This run uses the IHP SG13G2 PDK with a modified .lib file. The gates' delay, capacitance and power values were changed, so the results differ from those of the original IHP SG13G2. The other PDK files (.lef, .gds, wire RC) are unchanged.

<file path="config.mk">
export PLATFORM = ihp-sg13g2
export DESIGN_NAME = if_fetch_stage
export DESIGN_NICKNAME = d
export VERILOG_FILES = /design/src/rtl/if_fetch_stage.sv
export SDC_FILE = /design/constraint.sdc
export NUM_CORES = 1
export LEC_CHECK = 0
export ABC_AREA = 1
export BUFFER_PORTS_ARGS = -buffer_cell sg13g2_buf_4
export CAP_MARGIN = 10
export CORE_ASPECT_RATIO = 1.5
export CORE_MARGIN = 20
export CORE_UTILIZATION = 50
export DETAILED_ROUTE_END_ITERATION = 12
export LIB_FILES = /design/modified/sg13g2_stdcell_typ_1p20V_25C.lib
export PLACE_DENSITY = 0.78
export RECOVER_POWER = 100
export SYNTH_ARGS = -nofsm -noshare
export SYNTH_HDL_FRONTEND = slang
export SYNTH_SLANG_ARGS = --single-unit
export TNS_END_PERCENT = 30
</file>
<file path="constraint.sdc">
create_clock -name clk -period 1.9 [get_ports clk]
set_clock_uncertainty 0.2 [all_clocks]
set_input_delay 0 -clock clk [delete_from_list [all_inputs] [get_ports clk]]
set_output_delay 0 -clock clk [all_outputs]
set_load 0.02 [all_outputs]
</file>
<file path="src/rtl/if_fetch_stage.sv">
// if_fetch_stage: single-outstanding instruction fetch with 1-entry skid buffer feeding IF/ID.
// Define FETCH_PERF_CNT_EN to add accepted/dropped response counters.
module if_fetch_stage #(
  parameter logic [31:0] RESET_PC = 32'h0000_0000,
  parameter logic [31:0] INST_NOP = 32'h0000_0013
) (
  input  logic        clk,
  input  logic        rst_n,
  input  logic        fc_flush_btype_flag_i,
  input  logic        fc_flush_jtype_flag_i,
  input  logic        fc_stall_flag_i,
  input  logic [31:0] ex_btype_target_i,
  input  logic [31:0] id_jtype_target_i,
  output logic        if_mem_req_o,
  output logic [31:0] if_mem_addr_o,
  input  logic        if_mem_gnt_i,
  input  logic        if_mem_rvalid_i,
  input  logic [31:0] if_mem_rdata_i,
  output logic [31:0] if_pc_o,
  output logic [31:0] if_inst_o,
  output logic        if_valid_o
`ifdef FETCH_PERF_CNT_EN
  ,
  output logic [31:0] if_fetch_cnt_o,
  output logic [31:0] if_discard_cnt_o
`endif
);
  typedef enum logic [1:0] {IDLE, REQ, WAIT, HOLD} state_t;
  state_t      state, state_n;
  logic [31:0] fetch_pc, pc_n, req_pc, skid_pc, skid_inst, target;
  logic        discard, disc_n, skid_valid, flush, stall, take, rsp, acc, drop;
  assign flush = fc_flush_btype_flag_i | fc_flush_jtype_flag_i;
  assign stall = fc_stall_flag_i;
  assign target = fc_flush_btype_flag_i ? ex_btype_target_i : id_jtype_target_i;
  assign if_mem_req_o = (state == REQ) && !stall;
  assign if_mem_addr_o = fetch_pc & 32'hFFFF_FFFC;
  assign take = if_mem_req_o && if_mem_gnt_i;
  assign rsp = (state == WAIT) && if_mem_rvalid_i;
  assign acc = rsp && !discard && !flush;
  assign drop = rsp && (discard || flush);
  always_comb begin
    state_n = state;
    pc_n = fetch_pc;
    disc_n = discard;
    case (state)
      IDLE: state_n = REQ;
      REQ: if (take) begin
        state_n = WAIT;
        pc_n = fetch_pc + 32'd4;
      end
      WAIT: if (if_mem_rvalid_i) begin
        state_n = (discard || flush || (!stall && !skid_valid)) ? REQ : HOLD;
        disc_n = 1'b0;
      end
      default: state_n = (!skid_valid && !stall) ? REQ : HOLD;
    endcase
    // a redirect kills whatever is in flight; its response must be swallowed
    if (flush) begin
      pc_n = target;
      state_n = (state == HOLD) ? REQ : state_n;
      disc_n = ((state == WAIT) && !if_mem_rvalid_i) || take;
    end
  end
  always_ff @(posedge clk) begin
    if (!rst_n) begin
      state <= IDLE;
      fetch_pc <= RESET_PC;
      req_pc <= 32'h0;
      discard <= 1'b0;
      skid_valid <= 1'b0;
      skid_pc <= 32'h0;
      skid_inst <= INST_NOP;
      if_valid_o <= 1'b0;
      if_pc_o <= 32'h0;
      if_inst_o <= INST_NOP;
    end else begin
      state <= state_n;
      fetch_pc <= pc_n;
      discard <= disc_n;
      if (take) req_pc <= if_mem_addr_o;
      if (flush) begin
        if_valid_o <= 1'b0;
        if_pc_o <= 32'h0;
        if_inst_o <= INST_NOP;
        skid_valid <= 1'b0;
      end else begin
        if (!stall) begin
          if_valid_o <= skid_valid || acc;
          if_pc_o <= skid_valid ? skid_pc : acc ? req_pc : 32'h0;
          if_inst_o <= skid_valid ? skid_inst : acc ? if_mem_rdata_i : INST_NOP;
        end
        if (acc && (stall || skid_valid)) begin
          skid_valid <= 1'b1;
          skid_pc <= req_pc;
          skid_inst <= if_mem_rdata_i;
        end else if (!stall) skid_valid <= 1'b0;
      end
    end
  end
`ifdef FETCH_PERF_CNT_EN
  always_ff @(posedge clk) begin
    if (!rst_n) begin
      if_fetch_cnt_o <= 32'h0;
      if_discard_cnt_o <= 32'h0;
    end else begin
      if (acc) if_fetch_cnt_o <= if_fetch_cnt_o + 32'd1;
      if (drop) if_discard_cnt_o <= if_discard_cnt_o + 32'd1;
    end
  end
`endif
endmodule
</file>
<file path="ihp-sg13g2_excerpts/config.mk">
# From ihp-sg13g2/config.mk (excerpt)
# The design's config.mk overrides what is set with ?=.
export DONT_USE_CELLS += \
sg13g2_lgcp_1 \
sg13g2_sighold \
sg13g2_slgcp_1 \
sg13g2_dfrbp_2
export IO_PLACER_V ?= Metal2
export IO_PLACER_H ?= Metal3
export MIN_ROUTING_LAYER    ?= Metal2
export MAX_ROUTING_LAYER    ?= Metal5
</file>
<file path="ihp-sg13g2_excerpts/tech.lef">
# From ihp-sg13g2/lef/sg13g2_tech.lef (excerpt)
LAYER Metal2
  TYPE ROUTING ;
  DIRECTION VERTICAL ;
  PITCH 0.48 ;
  WIDTH 0.20 ;
END Metal2
LAYER Metal3
  TYPE ROUTING ;
  DIRECTION HORIZONTAL ;
  PITCH 0.42 ;
  WIDTH 0.20 ;
END Metal3
LAYER Metal4
  TYPE ROUTING ;
  DIRECTION VERTICAL ;
  PITCH 0.48 ;
  WIDTH 0.20 ;
END Metal4
LAYER Metal5
  TYPE ROUTING ;
  DIRECTION HORIZONTAL ;
  PITCH 0.42 ;
  WIDTH 0.20 ;
END Metal5
# From ihp-sg13g2/lef/sg13g2_stdcell.lef (excerpt)
SITE CoreSite
  CLASS CORE ;
  SIZE 0.48 BY 3.78 ;
END CoreSite
</file>
<file path="ihp-sg13g2_excerpts/setRC.tcl">
# From ihp-sg13g2/setRC.tcl (excerpt)
# Resistance in kohm and capacitance in pF, per um of wire. Final timing uses extracted values instead.
set_layer_rc -layer Metal2 -resistance 2.53519E-03 -capacitance 1.69121E-04
set_layer_rc -layer Metal3 -resistance 1.54329E-03 -capacitance 1.82832E-04
set_layer_rc -layer Metal4 -resistance 6.31424E-04 -capacitance 1.66454E-04
set_layer_rc -layer Metal5 -resistance 6.84051E-04 -capacitance 8.57431E-05
set_wire_rc -signal -resistance 2.07259E-03 -capacitance 1.73072E-04
set_wire_rc -clock -resistance 2.48603E-03 -capacitance 1.44812E-04
</file>
<file path="ihp-sg13g2_excerpts/modified/cells.lib">
/* modified .lib (not the original values) */
/* Excerpt of the modified library that the flow read. It holds, for a selection of cell families,
   the type with the most instances after synthesis of the first run. Some cells of the worst setup
   path after synthesis of the first run are included. Delay tables are given for some arcs of that
   path, cut to the rows and columns near its slews and loads. The other tables are samples, cut to
   their first index points. Other cells, attributes and tables are omitted. */
/* /design/modified/sg13g2_stdcell_typ_1p20V_25C.lib (modified) */
library (sg13g2_stdcell_typ_1p20V_25C) {
  delay_model : table_lookup;
  capacitive_load_unit (1,pf);
  leakage_power_unit : "1pW";
  time_unit : "1ns";
  voltage_unit : "1V";
  input_threshold_pct_fall : 50;
  input_threshold_pct_rise : 50;
  nom_voltage : 1.2;
  output_threshold_pct_fall : 50;
  output_threshold_pct_rise : 50;
  slew_lower_threshold_pct_fall : 20;
  slew_lower_threshold_pct_rise : 20;
  slew_upper_threshold_pct_fall : 80;
  slew_upper_threshold_pct_rise : 80;
  power_lut_template (POWER_7x7ds1) {
    variable_1 : input_transition_time;
    variable_2 : total_output_net_capacitance;
  }
  lu_table_template (TIMING_DELAY_7x7ds1) {
    variable_1 : input_net_transition;
    variable_2 : total_output_net_capacitance;
  }
  power_lut_template (passive_POWER_7x1ds1) {
    variable_1 : input_transition_time;
  }
  cell (sg13g2_a21oi_1) {
    area : 9.072;
    cell_leakage_power : 131.649;
    pin (Y) {
      direction : "output";
      function : "!((A1*A2)+B1)";
      max_capacitance : 0.3;
      timing () {
        related_pin : "A2";
        timing_sense : negative_unate;
        timing_type : combinational;
        cell_fall (TIMING_DELAY_7x7ds1) {
          index_1 ("0.0186, 0.0966");
          index_2 ("0.001, 0.0234");
          values ( \
            "0.0279849, 0.0884755", \
            "0.0464161, 0.112373" \
          );
        }
      }
      internal_power () {
        related_pin : "B1";
        rise_power (POWER_7x7ds1) {
          index_1 ("0.0186, 0.0966");
          index_2 ("0.001, 0.0234, 0.039");
          values ( \
            "0.00233707, 0.00280336, 0.00276035", \
            "0.00227512, 0.00254401, 0.00259406" \
          );
        }
      }
    }
    pin (A1) {
      direction : "input";
      capacitance : 0.00301392;
    }
    pin (A2) {
      direction : "input";
      capacitance : 0.00304949;
    }
    pin (B1) {
      direction : "input";
      capacitance : 0.00287829;
    }
  }
  cell (sg13g2_and2_1) {
    area : 9.072;
    cell_leakage_power : 257.331;
    pin (X) {
      direction : "output";
      function : "(A*B)";
      max_capacitance : 0.3;
      timing () {
        related_pin : "A";
        timing_sense : positive_unate;
        timing_type : combinational;
        cell_rise (TIMING_DELAY_7x7ds1) {
          index_1 ("0.0186, 0.0966, 0.174");
          index_2 ("0.001, 0.0234, 0.039");
          values ( \
            "0.0596677, 0.121574, 0.160907", \
            "0.0886385, 0.151421, 0.190685", \
            "0.10765, 0.171176, 0.210643" \
          );
        }
      }
    }
    pin (A) {
      direction : "input";
      capacitance : 0.00241543;
    }
    pin (B) {
      direction : "input";
      capacitance : 0.00240931;
    }
  }
  cell (sg13g2_buf_1) {
    area : 7.2576;
    cell_leakage_power : 159.96;
    pin (X) {
      direction : "output";
      function : "A";
      max_capacitance : 0.3;
    }
    pin (A) {
      direction : "input";
      capacitance : 0.00233129;
    }
  }
  cell (sg13g2_buf_2) {
    area : 9.072;
    pin (X) {
      direction : "output";
      function : "A";
      max_capacitance : 0.6;
      timing () {
        related_pin : "A";
        timing_sense : positive_unate;
        timing_type : combinational;
        cell_rise (TIMING_DELAY_7x7ds1) {
          index_1 ("0.0186, 0.0966, 0.174");
          index_2 ("0.001, 0.0468");
          values ( \
            "0.0504615, 0.113582", \
            "0.0841576, 0.148251", \
            "0.10596, 0.171386" \
          );
        }
      }
    }
    pin (A) {
      direction : "input";
      capacitance : 0.00269784;
    }
  }
  cell (sg13g2_dfrbpq_1) {
    area : 48.9888;
    cell_leakage_power : 571.778;
    pin (Q) {
      direction : "output";
      function : "IQ";
      max_capacitance : 0.3;
      timing () {
        related_pin : "CLK";
        timing_sense : non_unate;
        timing_type : rising_edge;
        cell_rise (TIMING_DELAY_7x7ds1) {
          index_1 ("0.0186, 0.0966");
          index_2 ("0.001, 0.0234, 0.039, 0.0648");
          values ( \
            "0.104729, 0.148443, 0.177464, 0.225617", \
            "0.129902, 0.174, 0.2031, 0.251013" \
          );
        }
      }
    }
    pin (CLK) {
      direction : "input";
      capacitance : 0.00268659;
      internal_power () {
        rise_power (passive_POWER_7x1ds1) {
          index_1 ("0.0186, 0.0966");
          values ( \
            "0.015576, 0.0150313" \
          );
        }
      }
    }
    pin (D) {
      direction : "input";
      capacitance : 0.00137703;
    }
    pin (RESET_B) {
      direction : "input";
      capacitance : 0.00493406;
    }
    ff (IQ,IQN) {
      clear : "RESET_B'";
      clocked_on : "CLK";
      next_state : "D";
    }
  }
  cell (sg13g2_inv_1) {
    area : 5.4432;
    cell_leakage_power : 69.3035;
    pin (Y) {
      direction : "output";
      function : "!(A)";
      max_capacitance : 0.3;
      timing () {
        related_pin : "A";
        timing_sense : negative_unate;
        timing_type : combinational;
        cell_rise (TIMING_DELAY_7x7ds1) {
          index_1 ("0.0186, 0.0966, 0.174");
          index_2 ("0.001, 0.0234, 0.039");
          values ( \
            "0.0137783, 0.0568809, 0.0858518", \
            "0.0266884, 0.0853439, 0.115469", \
            "0.0331377, 0.10789, 0.141529" \
          );
        }
      }
    }
    pin (A) {
      direction : "input";
      capacitance : 0.00235131;
    }
  }
  cell (sg13g2_mux2_1) {
    area : 18.144;
    cell_leakage_power : 339.948;
    pin (X) {
      direction : "output";
      function : "(!S*A0)+(S*A1)";
      max_capacitance : 0.3;
      timing () {
        related_pin : "A0";
        timing_sense : positive_unate;
        timing_type : combinational;
        cell_rise (TIMING_DELAY_7x7ds1) {
          index_1 ("0.0186, 0.0966, 0.174");
          index_2 ("0.001, 0.0234");
          values ( \
            "0.0590995, 0.111927", \
            "0.0856657, 0.138743", \
            "0.103744, 0.157489" \
          );
        }
      }
    }
    pin (A0) {
      direction : "input";
      capacitance : 0.0025303;
    }
    pin (A1) {
      direction : "input";
      capacitance : 0.002625;
    }
    pin (S) {
      direction : "input";
      capacitance : 0.00459578;
    }
  }
  cell (sg13g2_nand2_1) {
    area : 7.2576;
    cell_leakage_power : 103.994;
    pin (Y) {
      direction : "output";
      function : "!(A*B)";
      max_capacitance : 0.3;
    }
    pin (A) {
      direction : "input";
      capacitance : 0.00265506;
    }
    pin (B) {
      direction : "input";
      capacitance : 0.00273987;
    }
  }
  cell (sg13g2_nand3_1) {
    area : 9.072;
    pin (Y) {
      direction : "output";
      function : "!(A*B*C)";
      max_capacitance : 0.3;
      timing () {
        related_pin : "B";
        timing_sense : negative_unate;
        timing_type : combinational;
        cell_fall (TIMING_DELAY_7x7ds1) {
          index_1 ("0.0186, 0.0966");
          index_2 ("0.001, 0.0234, 0.039");
          values ( \
            "0.0501159, 0.177324, 0.264745", \
            "0.0745428, 0.209681, 0.297543" \
          );
        }
      }
    }
    pin (A) {
      direction : "input";
      capacitance : 0.00264939;
    }
    pin (B) {
      direction : "input";
      capacitance : 0.00276873;
    }
    pin (C) {
      direction : "input";
      capacitance : 0.00274084;
    }
  }
  cell (sg13g2_nor2_1) {
    area : 7.2576;
    cell_leakage_power : 121.898;
    pin (Y) {
      direction : "output";
      function : "!(A+B)";
      max_capacitance : 0.3;
    }
    pin (A) {
      direction : "input";
      capacitance : 0.00307109;
    }
    pin (B) {
      direction : "input";
      capacitance : 0.00294825;
    }
  }
  cell (sg13g2_nor2b_1) {
    area : 9.072;
    pin (Y) {
      direction : "output";
      function : "!(A+!B_N)";
      max_capacitance : 0.3;
      timing () {
        related_pin : "A";
        timing_sense : negative_unate;
        timing_type : combinational;
        cell_rise (TIMING_DELAY_7x7ds1) {
          index_1 ("0.0966, 0.174, 0.3294");
          index_2 ("0.001, 0.0234");
          values ( \
            "0.0664097, 0.23183", \
            "0.0805026, 0.269954", \
            "0.0997246, 0.336289" \
          );
        }
      }
    }
    pin (A) {
      direction : "input";
      capacitance : 0.00295271;
    }
    pin (B_N) {
      direction : "input";
      capacitance : 0.00228859;
    }
  }
  cell (sg13g2_o21ai_1) {
    area : 9.072;
    cell_leakage_power : 157.034;
    pin (Y) {
      direction : "output";
      function : "!((A1+A2)*B1)";
      max_capacitance : 0.3;
      timing () {
        related_pin : "A1";
        timing_sense : negative_unate;
        timing_type : combinational;
        cell_rise (TIMING_DELAY_7x7ds1) {
          index_1 ("0.0186, 0.0966");
          index_2 ("0.001, 0.0234, 0.039");
          values ( \
            "0.0474575, 0.158775, 0.234999", \
            "0.0676973, 0.181783, 0.258207" \
          );
        }
      }
      internal_power () {
        related_pin : "B1";
        rise_power (POWER_7x7ds1) {
          index_1 ("0.0186, 0.0966");
          index_2 ("0.001, 0.0234, 0.039");
          values ( \
            "0.00271004, 0.00353186, 0.00351966", \
            "0.00246462, 0.00315416, 0.00321652" \
          );
        }
      }
    }
    pin (A1) {
      direction : "input";
      capacitance : 0.0028321;
    }
    pin (A2) {
      direction : "input";
      capacitance : 0.0028061;
    }
    pin (B1) {
      direction : "input";
      capacitance : 0.00269609;
    }
  }
  cell (sg13g2_tiehi) {
    area : 7.2576;
    cell_leakage_power : 84.1958;
    pin (L_HI) {
      direction : "output";
      function : "1";
    }
  }
  cell (sg13g2_xnor2_1) {
    area : 14.5152;
    cell_leakage_power : 346.685;
    pin (Y) {
      direction : "output";
      function : "!(A^B)";
      max_capacitance : 0.3;
      timing () {
        related_pin : "A";
        timing_sense : non_unate;
        timing_type : combinational;
        cell_rise (TIMING_DELAY_7x7ds1) {
          index_1 ("0.0186, 0.0966");
          index_2 ("0.001, 0.0234, 0.039");
          values ( \
            "0.0522203, 0.178958, 0.265293", \
            "0.0786603, 0.20984, 0.296524" \
          );
        }
      }
    }
    pin (A) {
      direction : "input";
      capacitance : 0.00483474;
    }
    pin (B) {
      direction : "input";
      capacitance : 0.00437595;
    }
  }
}
</file>
(results with the modified .lib)
* Word level (Yosys, flattened, before mapping)
Index checks and enable logic that the tools add are counted.
Storage, ports and cells: flip-flop bits (word level) 193, latch bits 0, bits in writable memories 0, bits in read-only memories 0, bits of input ports 103, output and inout bits 98, logic and storage cells 65, memories kept 0
Cells by class: $add $sub $neg 1, multiply operators 0, div/mod/pow operators 0, order comparisons 0, equality and inequality tests 4, shift-type cells 0, mux-type cells 20, bitwise gates (word level) 3, reductions and logical operators 27
Operator list (number):
- $mux W32 | 8
- $add A32 B3 Y32 const B | 1
- $mux W2 | 6
- $logic_and A1 B1 Y1 | 8
- $reduce_bool A2 Y1 | 4
- $pmux W2 S3 | 1
- $reduce_and A2 Y1 | 3
- $logic_not A1 Y1 | 5
- $logic_or A1 B1 Y1 | 5
- $mux W1 | 5
- $eq A2 B2 Y1 const B | 2
- $eq A2 B1 Y1 const B | 1
- $logic_not A2 Y1 | 1
- $ne A2 B1 Y1 const B | 1
- $not A1 Y1 | 2
- $reduce_or A2 Y1 | 1
- $or A1 B1 Y1 | 1

* Logic depth before layout (Yosys ltp)
Gate-level depths: netlist of the first run.
word-level depth 8, mapped depth 20, depth with buffers taken out 19

* Worst setup path before layout of the first run
No wires, ideal clock.
path kind register to register, from register fetch_pc[3], to register fetch_pc[31], library setup time 0.079 ns, arrival time 1.700 ns, required time 1.621 ns, setup slack -0.079 ns, stages on the path, launching flop included 21, buffers on the path 1, period minus slack after synthesis 1.979 ns, cell sequence dfrbpq_1 -> nand3_1 -> inv_1 -> nand4_1 -> inv_2 -> nand4_1 -> inv_2 -> nand4_1 -> inv_1 -> nand4_1 -> inv_1 -> nand4_1 -> inv_2 -> nand4_1 -> inv_1 -> nand4_1 -> nor2b_1 -> buf_2 -> nand2_1 -> a21oi_1 -> a21oi_1
Between the ends: cells in the longest elaborated chain, start to end 4
Ends and longest elaborated chain:
- start: declaration | line 30 | logic [31:0] fetch_pc, pc_n, req_pc, skid_pc, skid_inst, target;
- start signal: assignment | line 78 | fetch_pc <= pc_n;
- $add A32 B3 Y32 | line 49 | pc_n = fetch_pc + 32'd4;
- $mux W32 | line 47 | REQ: if (take) begin
- $mux W32 | line 45 | case (state)
- $mux W32 | line 58 | if (flush) begin
Every way passes these cells. The select of a mux whose other input is x is not followed. A chain may end at the register's enable or synchronous reset.

* Worst setup path in the final report of the first run
from register fetch_pc[4], to register fetch_pc[29]
Same word-level chain as after synthesis.

* The excerpt's cells in the synthesized netlist of the first run
Cells by type:
- a21oi_1 | number 269, area 2440.4 µm²
- o21ai_1 | number 191, area 1732.8 µm²
- dfrbpq_1 | number 189, area 9258.9 µm²
- inv_1 | number 124, area 675.0 µm²
- nand2_1 | number 99, area 718.5 µm²
- buf_1 | number 82, area 595.1 µm²
- mux2_1 | number 23, area 417.3 µm²
- nor2_1 | number 18, area 130.6 µm²
- nand3_1 | number 7, area 63.5 µm²
- xnor2_1 | number 3, area 43.5 µm²
- nor2b_1 | number 2, area 18.1 µm²
- and2_1 | number 1, area 9.1 µm²
- buf_2 | number 1, area 9.1 µm²
- tiehi | number 1, area 7.3 µm²
- other types (11) | number 52, area 567.3 µm²
- all cells | number 1062, area 16686.4 µm²

* Cell delays on the worst setup path before layout of the first run
No wires, ideal clock.
Start of the path: path kind register to register, launch clock arrival 0.0000 ns
Arc by arc:
- dfrbpq_1 | arc CLK -> Q, transitions rise -> rise, input slew 0.0000 ns, fanout 4, load 0.0281 pF, cell delay 0.1511 ns, arrival at the output 0.1511 ns
- nand3_1 | arc B -> Y, transitions rise -> fall, input slew 0.0817 ns, fanout 3, load 0.0078 pF, cell delay 0.1104 ns, arrival at the output 0.2616 ns
- inv_1 | arc A -> Y, transitions fall -> rise, input slew 0.0914 ns, fanout 1, load 0.0027 pF, cell delay 0.0301 ns, arrival at the output 0.2917 ns
- nand4_1 | arc A -> Y, transitions rise -> fall, input slew 0.0230 ns, fanout 3, load 0.0101 pF, cell delay 0.1234 ns, arrival at the output 0.4150 ns
- inv_2 | arc A -> Y, transitions fall -> rise, input slew 0.1403 ns, fanout 2, load 0.0057 pF, cell delay 0.0328 ns, arrival at the output 0.4479 ns
- nand4_1 | arc A -> Y, transitions rise -> fall, input slew 0.0268 ns, fanout 3, load 0.0105 pF, cell delay 0.1279 ns, arrival at the output 0.5757 ns
- inv_2 | arc A -> Y, transitions fall -> rise, input slew 0.1444 ns, fanout 2, load 0.0057 pF, cell delay 0.0332 ns, arrival at the output 0.6089 ns
- nand4_1 | arc A -> Y, transitions rise -> fall, input slew 0.0271 ns, fanout 4, load 0.0111 pF, cell delay 0.1328 ns, arrival at the output 0.7418 ns
- inv_1 | arc A -> Y, transitions fall -> rise, input slew 0.1504 ns, fanout 1, load 0.0027 pF, cell delay 0.0364 ns, arrival at the output 0.7781 ns
- nand4_1 | arc A -> Y, transitions rise -> fall, input slew 0.0291 ns, fanout 4, load 0.0111 pF, cell delay 0.1335 ns, arrival at the output 0.9117 ns
- inv_1 | arc A -> Y, transitions fall -> rise, input slew 0.1504 ns, fanout 1, load 0.0027 pF, cell delay 0.0364 ns, arrival at the output 0.9480 ns
- nand4_1 | arc A -> Y, transitions rise -> fall, input slew 0.0291 ns, fanout 2, load 0.0076 pF, cell delay 0.1067 ns, arrival at the output 1.0547 ns
- inv_2 | arc A -> Y, transitions fall -> rise, input slew 0.1167 ns, fanout 4, load 0.0111 pF, cell delay 0.0386 ns, arrival at the output 1.0933 ns
- nand4_1 | arc A -> Y, transitions rise -> fall, input slew 0.0313 ns, fanout 4, load 0.0133 pF, cell delay 0.1510 ns, arrival at the output 1.2444 ns
- inv_1 | arc A -> Y, transitions fall -> rise, input slew 0.1723 ns, fanout 1, load 0.0027 pF, cell delay 0.0385 ns, arrival at the output 1.2829 ns
- nand4_1 | arc A -> Y, transitions rise -> fall, input slew 0.0313 ns, fanout 3, load 0.0081 pF, cell delay 0.1115 ns, arrival at the output 1.3944 ns
- nor2b_1 | arc A -> Y, transitions fall -> rise, input slew 0.1218 ns, fanout 1, load 0.0027 pF, cell delay 0.0845 ns, arrival at the output 1.4789 ns
- buf_2 | arc A -> X, transitions rise -> rise, input slew 0.0697 ns, fanout 7, load 0.0203 pF, cell delay 0.0994 ns, arrival at the output 1.5782 ns
- nand2_1 | arc A -> Y, transitions rise -> fall, input slew 0.0486 ns, fanout 1, load 0.0030 pF, cell delay 0.0452 ns, arrival at the output 1.6234 ns
- a21oi_1 | arc A1 -> Y, transitions fall -> rise, input slew 0.0349 ns, fanout 1, load 0.0031 pF, cell delay 0.0414 ns, arrival at the output 1.6649 ns
- a21oi_1 | arc A2 -> Y, transitions rise -> fall, input slew 0.0438 ns, fanout 1, load 0.0014 pF, cell delay 0.0350 ns, arrival at the output 1.6999 ns
At the end point: arrival time 1.6999 ns, required time 1.6208 ns, setup slack -0.0791 ns

(results with the modified .lib)
==> run_results.csv, run 1 <==
group,metric,value,unit
finish,n_antenna_cell,0,
placed_design,place_ws,-0.0860,ns
placed_design,place_inst,1508,
timing,whs,0.00234,ns
global_routing,grt_pass1_wl,75.0,mm
status,status,"finished with violations",
worst_setup_path,crit_path_max_fanout,4,
timing,final_max_slew_viol_count,0,
worst_setup_path,slowest_stage,"nand3_1",
pwr,power,15.2,mW
drt,metal3_length,19.1,mm
finish,final_cell_mix,"a21oi_1 (266), buf_1 (246), dlygate4sd3_1 (230), o21ai_1 (191), tiehi (189)",
timing,slew_headroom,0.908,
timing,final.period_utilization,1.18,
worst_setup_path,crit_top_cell,"nand4_1",
global_routing,grt_util_metal2,0.354,
floorplanning,die_w,189,µm
worst_setup_path,worstPathArrival,2.29,ns
clock_network,cts_buffers,49,
global_routing,grt_max_degree,17,
synthesis,yosysSeqAreaShare,0.555,
drt,dr.pass1.iters,5,
worst_setup_path,cpPeakStageDelay,0.14,ns
worst_setup_path,crit_type,"reg -> reg",
pwr,cellPowerDensity,575,mW/mm²
synthesis,synth.avg_cell_area,15.7,µm²
global_routing,busiest_layer,"Metal2",
drt,vias,10600,
floorplanning,ios,201,
clock_network,cts.sinks,189,
worst_setup_path,crit_family,"simple AND/OR/NAND/NOR gates",
global_routing,grtUsagemetal3,0.174,
floorplanning,start_util,0.512,
worst_setup_path,cp.required,1.94,ns
timing,finalHoldViolCount,0,
global_routing,grt.overflow.total,0,
timing,period_needed,2.25,ns
timing,drv_fanout,1,
drt,via_per_inst,5.79,
timing,fmax,0.445,GHz
timing,setup_viol,12,
synthesis,ys_seq_elements,189,
drt,wl_metal2,25.4,mm
placed_design,dp_hpwl,28.2,mm
worst_setup_path,path_buf_inv,11,
floorplanning,die_h,264,µm
clock_network,clk_pin_slew,0.02,ns
floorplanning,core_area,0.0326,mm²
finish,layout_commonest_cell,"a21oi_1",
clock_network,insertion_delay,0.33,ns
finish,final_nets,1924,
floorplanning,dieArea,0.0499,mm²
drt,drtIter0Drc,865,
finish,fin_cells,1823,
run,drv_cap,0,
placed_design,port_buffers,192,
synthesis,netlist_instances,1062,
clock_network,clockBufferDepth,3,
timing,layout_setup_ws,-0.347,ns
hold_path,hold_class,"reg -> reg",
floorplanning,num_tap_cells,0,
drt,wl_metal4,3.73,mm
finish,fin_util,0.808,
global_routing,grtUsageTotal,0.130,
global_routing,grt_antenna_before_repair,0,
drt,drcViolationCount,0,
status,violations,"fanout limit, setup timing",
timing,worst_slew_pin_slew,0.230,ns
clock_network,htree_levels,5,
global_routing,metal4_usage,0.0168,
worst_setup_path,cp_cell_sequence,"nand3_1, inv_1, nand4_1, inv_2, nand4_1, buf_1, inv_2, nand4_1, inv_1, nand4_1, inv_1, nand4_1, buf_2, inv_2, nand4_1, buf_2, buf_1, nor2_2, nand4_1, buf_2, o21ai_1, nand2_2, a21oi_2",
floorplanning,row_count,58,
drt,antenna_left,0,
drt,routedWlPerCell,26.4,µm
placed_design,place_congestion,0.565,
drt,drt-total-wl,48.2,mm
synthesis,ys_warn_count,1,
synthesis,synth_ff_type,"dfrbpq_1",
finish,drive_above_1_share,0.110,
finish,syn2layout_area_growth,57.9,%
synthesis,synth.distinct_cells,25,
clock_network,cts_tree,"done",
clock_network,cts_root_buffer,"buf_8",
worst_setup_path,cp-end-kind,"flop",
pwr,vdd_ir_drop_max,0.0131,V
global_routing,grt_pass1_vias,10500,
synthesis,netlist_area,0.0167,mm²
pwr,p_leak,897,nW
timing,rsz0062_at_grt,"true",
worst_setup_path,startpoint_type,"flop",
-- logic make-up after synthesis --
| kind of cell | share of synthesized area |
|---|---|
| xor+xnor | 0.00261 |
| flops | 0.555 |
| simple gates | 0.0699 |
| mux | 0.0250 |
| buf+inv | 0.0780 |
| other cells | 0.000870 |
| compound gates | 0.269 |
-- tightest hold or removal path: stages (launching register included) --
cell	delay, ns
dfrbpq_1	0.12
inv_1	0.02
a21oi_1	0.04
-- area by class of cell --
cell class / instances / area (µm²)
Inverter: 127 / 700
Multi-Input combinational cell: 661 / 6150
Clock buffer: 53 / 1540
Fill cell: 1143 / 6270
Tie cell: 193 / 1400
Timing Repair Buffer: 600 / 7300
Sequential cell: 189 / 9260
-- where the power goes --
group	internal [mW]	switching, mW	total (mW)
Combinational	0.795	0.429	1.22
Clock	4.81	1.29	6.10
Sequential	7.77	0.0645	7.84
Total	13.4	1.79	15.2
-- per-layer routing --
layer,vias up,part of all wire
Metal5,-,0.00012
Metal2,4929,0.53
Metal3,521,0.40
Metal1,5107,-
Metal4,2,0.077
-- state kept, by name (all words and copies together), names as in the netlist --
register / count
if_inst_o: 32
skid_inst: 32
fetch_pc: 30
if_pc_o: 30
req_pc: 30
skid_pc: 30
state: 2
discard: 1
if_valid_o: 1
skid_valid: 1
-- final timing paths --
check                           startpoint                        end  slack [ns]  depth (start not counted)
hold reg to reg   skid_pc[16]$_SDFFE_PN0P_   skid_pc[16]$_SDFFE_PN0P_       0.002                          2
setup / recovery  fetch_pc[4]$_SDFFE_PN0P_  fetch_pc[29]$_SDFFE_PN0P_       -0.35                         23
setup reg to reg  fetch_pc[4]$_SDFFE_PN0P_  fetch_pc[29]$_SDFFE_PN0P_       -0.35                         23
hold / removal    skid_pc[16]$_SDFFE_PN0P_   skid_pc[16]$_SDFFE_PN0P_       0.002                          2
-- synth_stat cells (4+ instances only) --
master    count  share of area
o21ai_1     191           0.10
nand2b_1      8         0.0043
mux2_1       23          0.025
inv_1       124          0.040
nand4_1       9         0.0059
nand3_1       7         0.0038
dfrbpq_1    189           0.55
nor2_1       18         0.0078
a22oi_1      17          0.011
buf_1        82          0.036
a221oi_1      4         0.0035
a21oi_1     269           0.15
nand2_1      99          0.043
-- repair_timing --
action / CTS / global route
setup endpoints to repair: 5 / 45
hold endpoints to repair: 167 / 0
hold buffers: 230 / 0
resized for setup: 4 / 14
setup buffers: 33 / 9
pin swaps: 2 / 9
-- stage by stage --
| stage | TNS, ns | area [µm²] |
|---|---|---|
| finish | -3.32 | 26400 |
| global route | -6.26 | 26400 |
| CTS | -1.16 | 26900 |
| detailed placement | -0.288 | 21300 |
| global placement | -0.237 | 21300 |
| floorplan | -0.230 | 18100 |
Note: power is estimated with default switching activity, not from simulation.
==> run 2, diff against run 1 <==
--- a/config.mk
+++ b/config.mk
@@ -10,10 +10,9 @@
 export CAP_MARGIN = 10
 export CORE_ASPECT_RATIO = 1.5
 export CORE_MARGIN = 20
-export CORE_UTILIZATION = 50
+export CORE_UTILIZATION = 40
 export DETAILED_ROUTE_END_ITERATION = 12
 export LIB_FILES = /design/modified/sg13g2_stdcell_typ_1p20V_25C.lib
-export PLACE_DENSITY = 0.78
 export RECOVER_POWER = 100
 export SYNTH_ARGS = -nofsm -noshare
 export SYNTH_HDL_FRONTEND = slang
(results with the modified .lib)
==> run_results.csv, run 2 (synthesized netlist as in run 1, its figures left out) <==
group,metric,value,unit
pwr,seqPwrFrac,0.519,
finish,final_nets,1927,
worst_setup_path,worstPathArrival,2.15,ns
floorplanning,dieArea,0.0600,mm²
placed_design,dp_hpwl,28.6,mm
timing,rsz0062_at_grt,"true",
timing,layout_setup_ws,-0.195,ns
global_routing,grt_pass1_vias,10200,
drt,routedWlPerCell,22.8,µm
timing,finalHoldViolCount,0,
clock_network,cts_root_buffer,"buf_8",
status,violations,"fanout limit, setup timing",
timing,whs,0.000502,ns
timing,final.period_utilization,1.10,
timing,slew_headroom,0.906,
run,drv_cap,0,
timing,fmax,0.477,GHz
floorplanning,num_tap_cells,0,
pwr,netSwitchingPower,1.69,mW
finish,top_regs,"if_inst_o (32), skid_inst (32)",
global_routing,grt_antenna_before_repair,0,
floorplanning,die_w,207,µm
clock_network,cts_tree,"done",
drt,drtIter0Drc,454,
floorplanning,row_count,65,
global_routing,grtUsageTotal,0.0931,
pwr,vdd_ir_drop_max,0.0108,V
drt,dr.pass1.iters,4,
timing,drv_fanout,1,
drt,drcViolationCount,0,
hold_path,hold_class,"reg -> reg",
finish,multiInputGateArea,0.00613,mm²
finish,drive_above_1_share,0.106,
placed_design,port_buffers,192,
floorplanning,core_area,0.0409,mm²
finish,syn2layout_area_growth,57.7,%
drt,via_per_inst,5.23,
floorplanning,die_h,290,µm
worst_setup_path,crit_path_max_fanout,7,
clock_network,htree_levels,5,
worst_setup_path,cp.required,1.95,ns
clock_network,cts_buffers,49,
pwr,pwr-share-comb,0.080,
worst_setup_path,startpoint_type,"flop",
drt,wl_metal2,23.1,mm
finish,n_antenna_cell,0,
global_routing,grt_max_degree,17,
timing,setup_viol,12,
timing,final_max_slew_viol_count,0,
clock_network,clockBufferDepth,3,
worst_setup_path,crit_type,"reg -> reg",
finish,layout_commonest_cell,"a21oi_1",
finish,fin_util,0.643,
clock_network,insertion_delay,0.34,ns
finish,fill_cells,2046,
finish,final_cell_mix,"a21oi_1 (268), buf_1 (254), dlygate4sd3_1 (228), o21ai_1 (191), tiehi (189)",
global_routing,grt.overflow.total,0,
pwr,swShare,0.112,
worst_setup_path,cp-end-kind,"flop",
pwr,cellPowerDensity,573,mW/mm²
timing,period_needed,2.09,ns
drt,drt-total-wl,41.7,mm
status,status,"finished with violations",
drt,wl_metal4,754,µm
drt,antenna_left,0,
floorplanning,start_util,0.408,
floorplanning,ios,201,
timing,worst_slew_pin_slew,0.237,ns
finish,seqCellArea,0.00926,mm²
pwr,clkPwrFrac,0.401,
drt,metal3_length,17.8,mm
global_routing,grt_pass1_wl,65.9,mm
clock_network,clk_pin_slew,0.03,ns
pwr,p_int,13.4,mW
pwr,power,15.1,mW
clock_network,cts.sinks,189,
drt,vias,9554,
placed_design,place_congestion,0.552,
pwr,p_leak,1580,nW
-- run 2: cell count changes in the layout (fill, tap and decap cells not counted), sizes merged --
cell | previous run | this run
dlygate4sd2 | 0 | 1
dlygate4sd3 | 230 | 228
buf | 423 | 427
-- run 2: layer usage --
metal	track usage	up-vias	part of all wire
Metal5	0	-	0
Metal4	0.000657	0	0.018
Metal3	0.139	128	0.43
Metal2	0.243	4312	0.55
Metal1	-	5114	-
-- run 2: area by class of cell --
class,instances,area share
clock buffers,53,0.0585
inverters,127,0.0266
multi-input cells,661,0.233
flip-flops and latches,189,0.352
tie cells,193,0.0532
repair buffers,603,0.277
-- run 2: timing repair --
| item | in CTS | in global routing |
|---|---|---|
| endpoints found under the hold margin | 164 | 0 |
| setup buffers | 37 | 7 |
| endpoints found under the setup margin | 8 | 29 |
| resized for setup | 6 | 6 |
| hold buffers | 229 | 0 |
| pin swaps | 2 | 4 |
-- run 2: path summary, 6_finish.rpt --
path	from	end	slack [ns]	depth (start not counted)
setup / recovery	fetch_pc[4]$_SDFFE_PN0P_	fetch_pc[31]$_SDFFE_PN0P_	-0.19	22
hold / removal	skid_inst[1]$_SDFFE_PN1P_	skid_inst[1]$_SDFFE_PN1P_	0.0005	2
setup reg to reg	fetch_pc[4]$_SDFFE_PN0P_	fetch_pc[31]$_SDFFE_PN0P_	-0.19	22
hold reg to reg	skid_inst[1]$_SDFFE_PN1P_	skid_inst[1]$_SDFFE_PN1P_	0.0005	2
-- run 2: critical path, stage by stage, from the launching register on --
cell      delay [ns]
dfrbpq_2        0.12
nand3_1         0.10
inv_1           0.04
nand4_1         0.13
inv_2           0.04
nand4_1         0.11
inv_2           0.04
nand4_1         0.14
inv_1           0.05
nand4_1         0.08
buf_2           0.10
inv_2           0.02
nand4_1         0.07
buf_2           0.09
inv_2           0.02
nand4_1         0.10
buf_2           0.11
inv_2           0.02
nand4_1         0.09
nor2b_1         0.09
buf_2           0.11
nand4_1         0.09
a21oi_1         0.06
-- run 2: power by group through the flow --
stage                     Clock [mW]  Combinational (mW)  Sequential (mW)
after floorplan                    0               0.335             7.92
after global routing            6.27                1.29             7.84
after global placement             0               0.837             7.89
final                           6.04                1.20             7.83
after detailed placement           0               0.842             7.89
after CTS                       6.10                1.24             7.83
-- run 2: stage by stage --
step	area (µm²)	setup WS, ns	setup TNS [ns]	instances
final	26300	-0.195	-1.56	1826
after global routing	26300	-0.416	-4.16	1826
after CTS	26900	-0.127	-0.855	1828
after detailed placement	21300	-0.107	-0.424	1509
after global placement	21300	-0.110	-0.456	1509
after floorplan	18100	-0.0529	-0.230	1253
==> run 3, diff against run 2 <==
--- a/config.mk
+++ b/config.mk
@@ -8,11 +8,14 @@
 export ABC_AREA = 1
 export BUFFER_PORTS_ARGS = -buffer_cell sg13g2_buf_4
 export CAP_MARGIN = 10
+export CELL_PAD_IN_SITES_DETAIL_PLACEMENT = 0
+export CELL_PAD_IN_SITES_GLOBAL_PLACEMENT = 1
 export CORE_ASPECT_RATIO = 1.5
 export CORE_MARGIN = 20
-export CORE_UTILIZATION = 40
+export CORE_UTILIZATION = 39
 export DETAILED_ROUTE_END_ITERATION = 12
 export LIB_FILES = /design/modified/sg13g2_stdcell_typ_1p20V_25C.lib
+export PLACE_DENSITY_LB_ADDON = 0.1
 export RECOVER_POWER = 100
 export SYNTH_ARGS = -nofsm -noshare
 export SYNTH_HDL_FRONTEND = slang
(results with the modified .lib)
==> run_results.csv, run 3 (synthesized netlist as in run 1, its figures left out) <==
group,metric,value,unit
drt,drt-total-wl,40.0,mm
pwr,cellPowerDensity,571,mW/mm²
clock_network,cts_buffers,49,
worst_setup_path,worstPathArrival,2.08,ns
pwr,p_leak,1660,nW
finish,n_antenna_cell,0,
global_routing,grtUsagemetal3,0.140,
worst_setup_path,regToRegStartpoint,"fetch_pc[4]$_SDFFE_PN0P_",
placed_design,place_congestion,0.558,
global_routing,grtUsageTotal,0.0868,
global_routing,grt_pass1_wl,62.7,mm
timing,finalHoldViolCount,0,
clock_network,htree_levels,5,
drt,drtIter0Drc,330,
pwr,vdd_ir_drop_max,0.0112,V
global_routing,grt_antenna_before_repair,0,
global_routing,grt.overflow.total,0,
clock_network,cts_tree,"done",
floorplanning,start_util,0.397,
worst_setup_path,cp.required,1.96,ns
hold_path,hold_depth,2,
worst_setup_path,slowest_stage,"nand4_1",
floorplanning,ios,201,
timing,rsz0062_at_grt,"true",
global_routing,grt_max_degree,17,
finish,fill_cells,2148,
worst_setup_path,cp_cell_sequence,"nand3_1, inv_1, nand4_1, inv_2, nand4_1, inv_2, nand4_1, inv_1, nand4_1, inv_1, nand4_1, buf_2, inv_2, nand4_1, buf_2, inv_2, nand4_1, buf_1, buf_1, buf_2, nand2_1, nand3_1, a21oi_1",
pwr,netSwitchingPower,1.70,mW
drt,via_per_inst,5.10,
clock_network,cts_root_buffer,"buf_8",
finish,top_regs,"if_inst_o (32), skid_inst (32)",
worst_setup_path,cp-end-kind,"flop",
worst_setup_path,startpoint,"fetch_pc[4]$_SDFFE_PN0P_",
worst_setup_path,path_buf_inv,12,
worst_setup_path,crit_type,"reg -> reg",
status,violations,"fanout limit, setup timing",
worst_setup_path,worstReg2RegEnd,"fetch_pc[26]$_SDFFE_PN0P_",
global_routing,grt_util_metal2,0.216,
timing,drv_fanout,1,
drt,vias,9294,
global_routing,busiest_layer,"Metal2",
pwr,pwr-share-comb,0.080,
floorplanning,num_tap_cells,0,
timing,fmax,0.494,GHz
timing,final_max_slew_viol_count,0,
floorplanning,die_w,209,µm
hold_path,hold_start,"req_pc[13]$_SDFFE_PN0P_",
clock_network,clockBufferDepth,3,
hold_path,hold_path_end,"if_pc_o[13]$_SDFFE_PP0N_",
floorplanning,die_h,293,µm
placed_design,place_ws,-0.112,ns
drt,drcViolationCount,0,
finish,final_nets,1924,
worst_setup_path,cpPeakStageDelay,0.15,ns
placed_design,dp_hpwl,28.6,mm
global_routing,metal4_usage,0.000586,
status,status,"finished with violations",
floorplanning,core_area,0.0420,mm²
placed_design,port_buffers,192,
timing,setup_viol,7,
pwr,seqPwrFrac,0.518,
timing,layout_setup_ws,-0.126,ns
drt,antenna_left,0,
finish,syn2layout_area_growth,58.8,%
worst_setup_path,r2r_slack,-0.13,ns
pwr,swShare,0.112,
worst_setup_path,crit_family,"simple AND/OR/NAND/NOR gates",
worst_setup_path,crit_top_cell,"nand4_1",
placed_design,dpl_cell_area,0.0213,mm²
floorplanning,row_count,66,
pwr,clkPwrFrac,0.402,
clock_network,cts.sinks,189,
timing,tns,-0.726,ns
run,drv_cap,0,
worst_setup_path,reg2regPathDepth,23,
hold_path,hold_class,"reg -> reg",
finish,final_cell_mix,"a21oi_1 (268), dlygate4sd3_1 (240), buf_1 (229), o21ai_1 (191), tiehi (189)",
finish,design_area,0.0265,mm²
pwr,p_int,13.4,mW
clock_network,clk_pin_slew,0.03,ns
clock_network,insertion_delay,0.34,ns
timing,final.period_utilization,1.07,
finish,layout_commonest_cell,"a21oi_1",
worst_setup_path,crit_path_max_fanout,3,
floorplanning,dieArea,0.0613,mm²
global_routing,grt_pass1_vias,9951,
worst_setup_path,startpoint_type,"flop",
drt,dr.pass1.iters,4,
pwr,power,15.1,mW
timing,slew_headroom,0.912,
finish,drive_above_1_share,0.113,
drt,routedWlPerCell,21.9,µm
timing,period_needed,2.03,ns
timing,worst_slew_pin_slew,0.221,ns
-- run 3: changes by cell type in the layout (fill, tap and decap cells not counted), sizes merged --
cell	previous run	this run
buf	427	413
dlygate4sd3	228	240
-- run 3: worst max path at each step --
stage                                     end  slack [ns]  depth (start not counted)
finish              fetch_pc[26]$_SDFFE_PN0P_       -0.13                         23
global route        fetch_pc[31]$_SDFFE_PN0P_       -0.31                         21
CTS                 fetch_pc[31]$_SDFFE_PN0P_       -0.11                         21
detailed placement  fetch_pc[31]$_SDFFE_PN0P_       -0.11                         21
global placement    fetch_pc[31]$_SDFFE_PN0P_       -0.08                         22
floorplan           fetch_pc[31]$_SDFFE_PN0P_       -0.05                         20
-- run 3: per-stage QoR --
stage	std cells	utilization	hold WS (ns)
floorplan	1253	-	-0.126
global placement	1506	0.507	-0.0629
detailed placement	1506	0.507	-0.0620
CTS	1835	0.644	0.00127
global route	1824	0.631	0.00472
finish	1824	0.631	0.00727
-- run 3: timing repair --
| item | in CTS | in global routing |
|---|---|---|
| setup endpoints to repair | 7 | 25 |
| hold endpoints to repair | 167 | 0 |
| pin swaps | 2 | 7 |
| resized for setup | 3 | 10 |
| cloned | 0 | 0 |
| hold buffers | 241 | 0 |
| setup buffers | 34 | 4 |
-- run 3: routing by layer --
| metal | routed length, µm | vias to the layer above |
|---|---|---|
| Metal4 | 490 | 0 |
| Metal3 | 18100 | 115 |
| Metal5 | 0 | - |
| Metal2 | 21400 | 4082 |
| Metal1 | - | 5097 |
-- run 3: power groups by stage --
stage          sequential [mW]  combinational (mW)  clock (mW)
6_report                  7.83                1.21        6.08
5_1_grt                   7.84                1.30        6.31
4_1_cts                   7.83                1.25        6.14
3_5_place_dp              7.89               0.845           0
3_3_place_gp              7.89               0.845           0
2_1_floorplan             7.92               0.335           0
-- run 3: worst register-to-register path: stages, from the launching register on --
cell,delay (ns)
dfrbpq_2,0.12
nand3_1,0.10
inv_1,0.03
nand4_1,0.15
inv_2,0.04
nand4_1,0.12
inv_2,0.03
nand4_1,0.13
inv_1,0.04
nand4_1,0.12
inv_1,0.04
nand4_1,0.07
buf_2,0.09
inv_2,0.02
nand4_1,0.08
buf_2,0.10
inv_2,0.02
nand4_1,0.11
buf_1,0.09
buf_1,0.06
buf_2,0.07
nand2_1,0.03
nand3_1,0.06
a21oi_1,0.04
-- run 3: area by class of cell --
| type | count | area, µm² | area share |
|---|---|---|---|
| Sequential cell | 189 | 9260 | 0.350 |
| Timing Repair Buffer | 600 | 7450 | 0.281 |
| Multi-Input combinational cell | 661 | 6140 | 0.232 |
| Clock buffer | 54 | 1550 | 0.0583 |
| Tie cell | 193 | 1400 | 0.0529 |
| Inverter | 127 | 700 | 0.0264 |
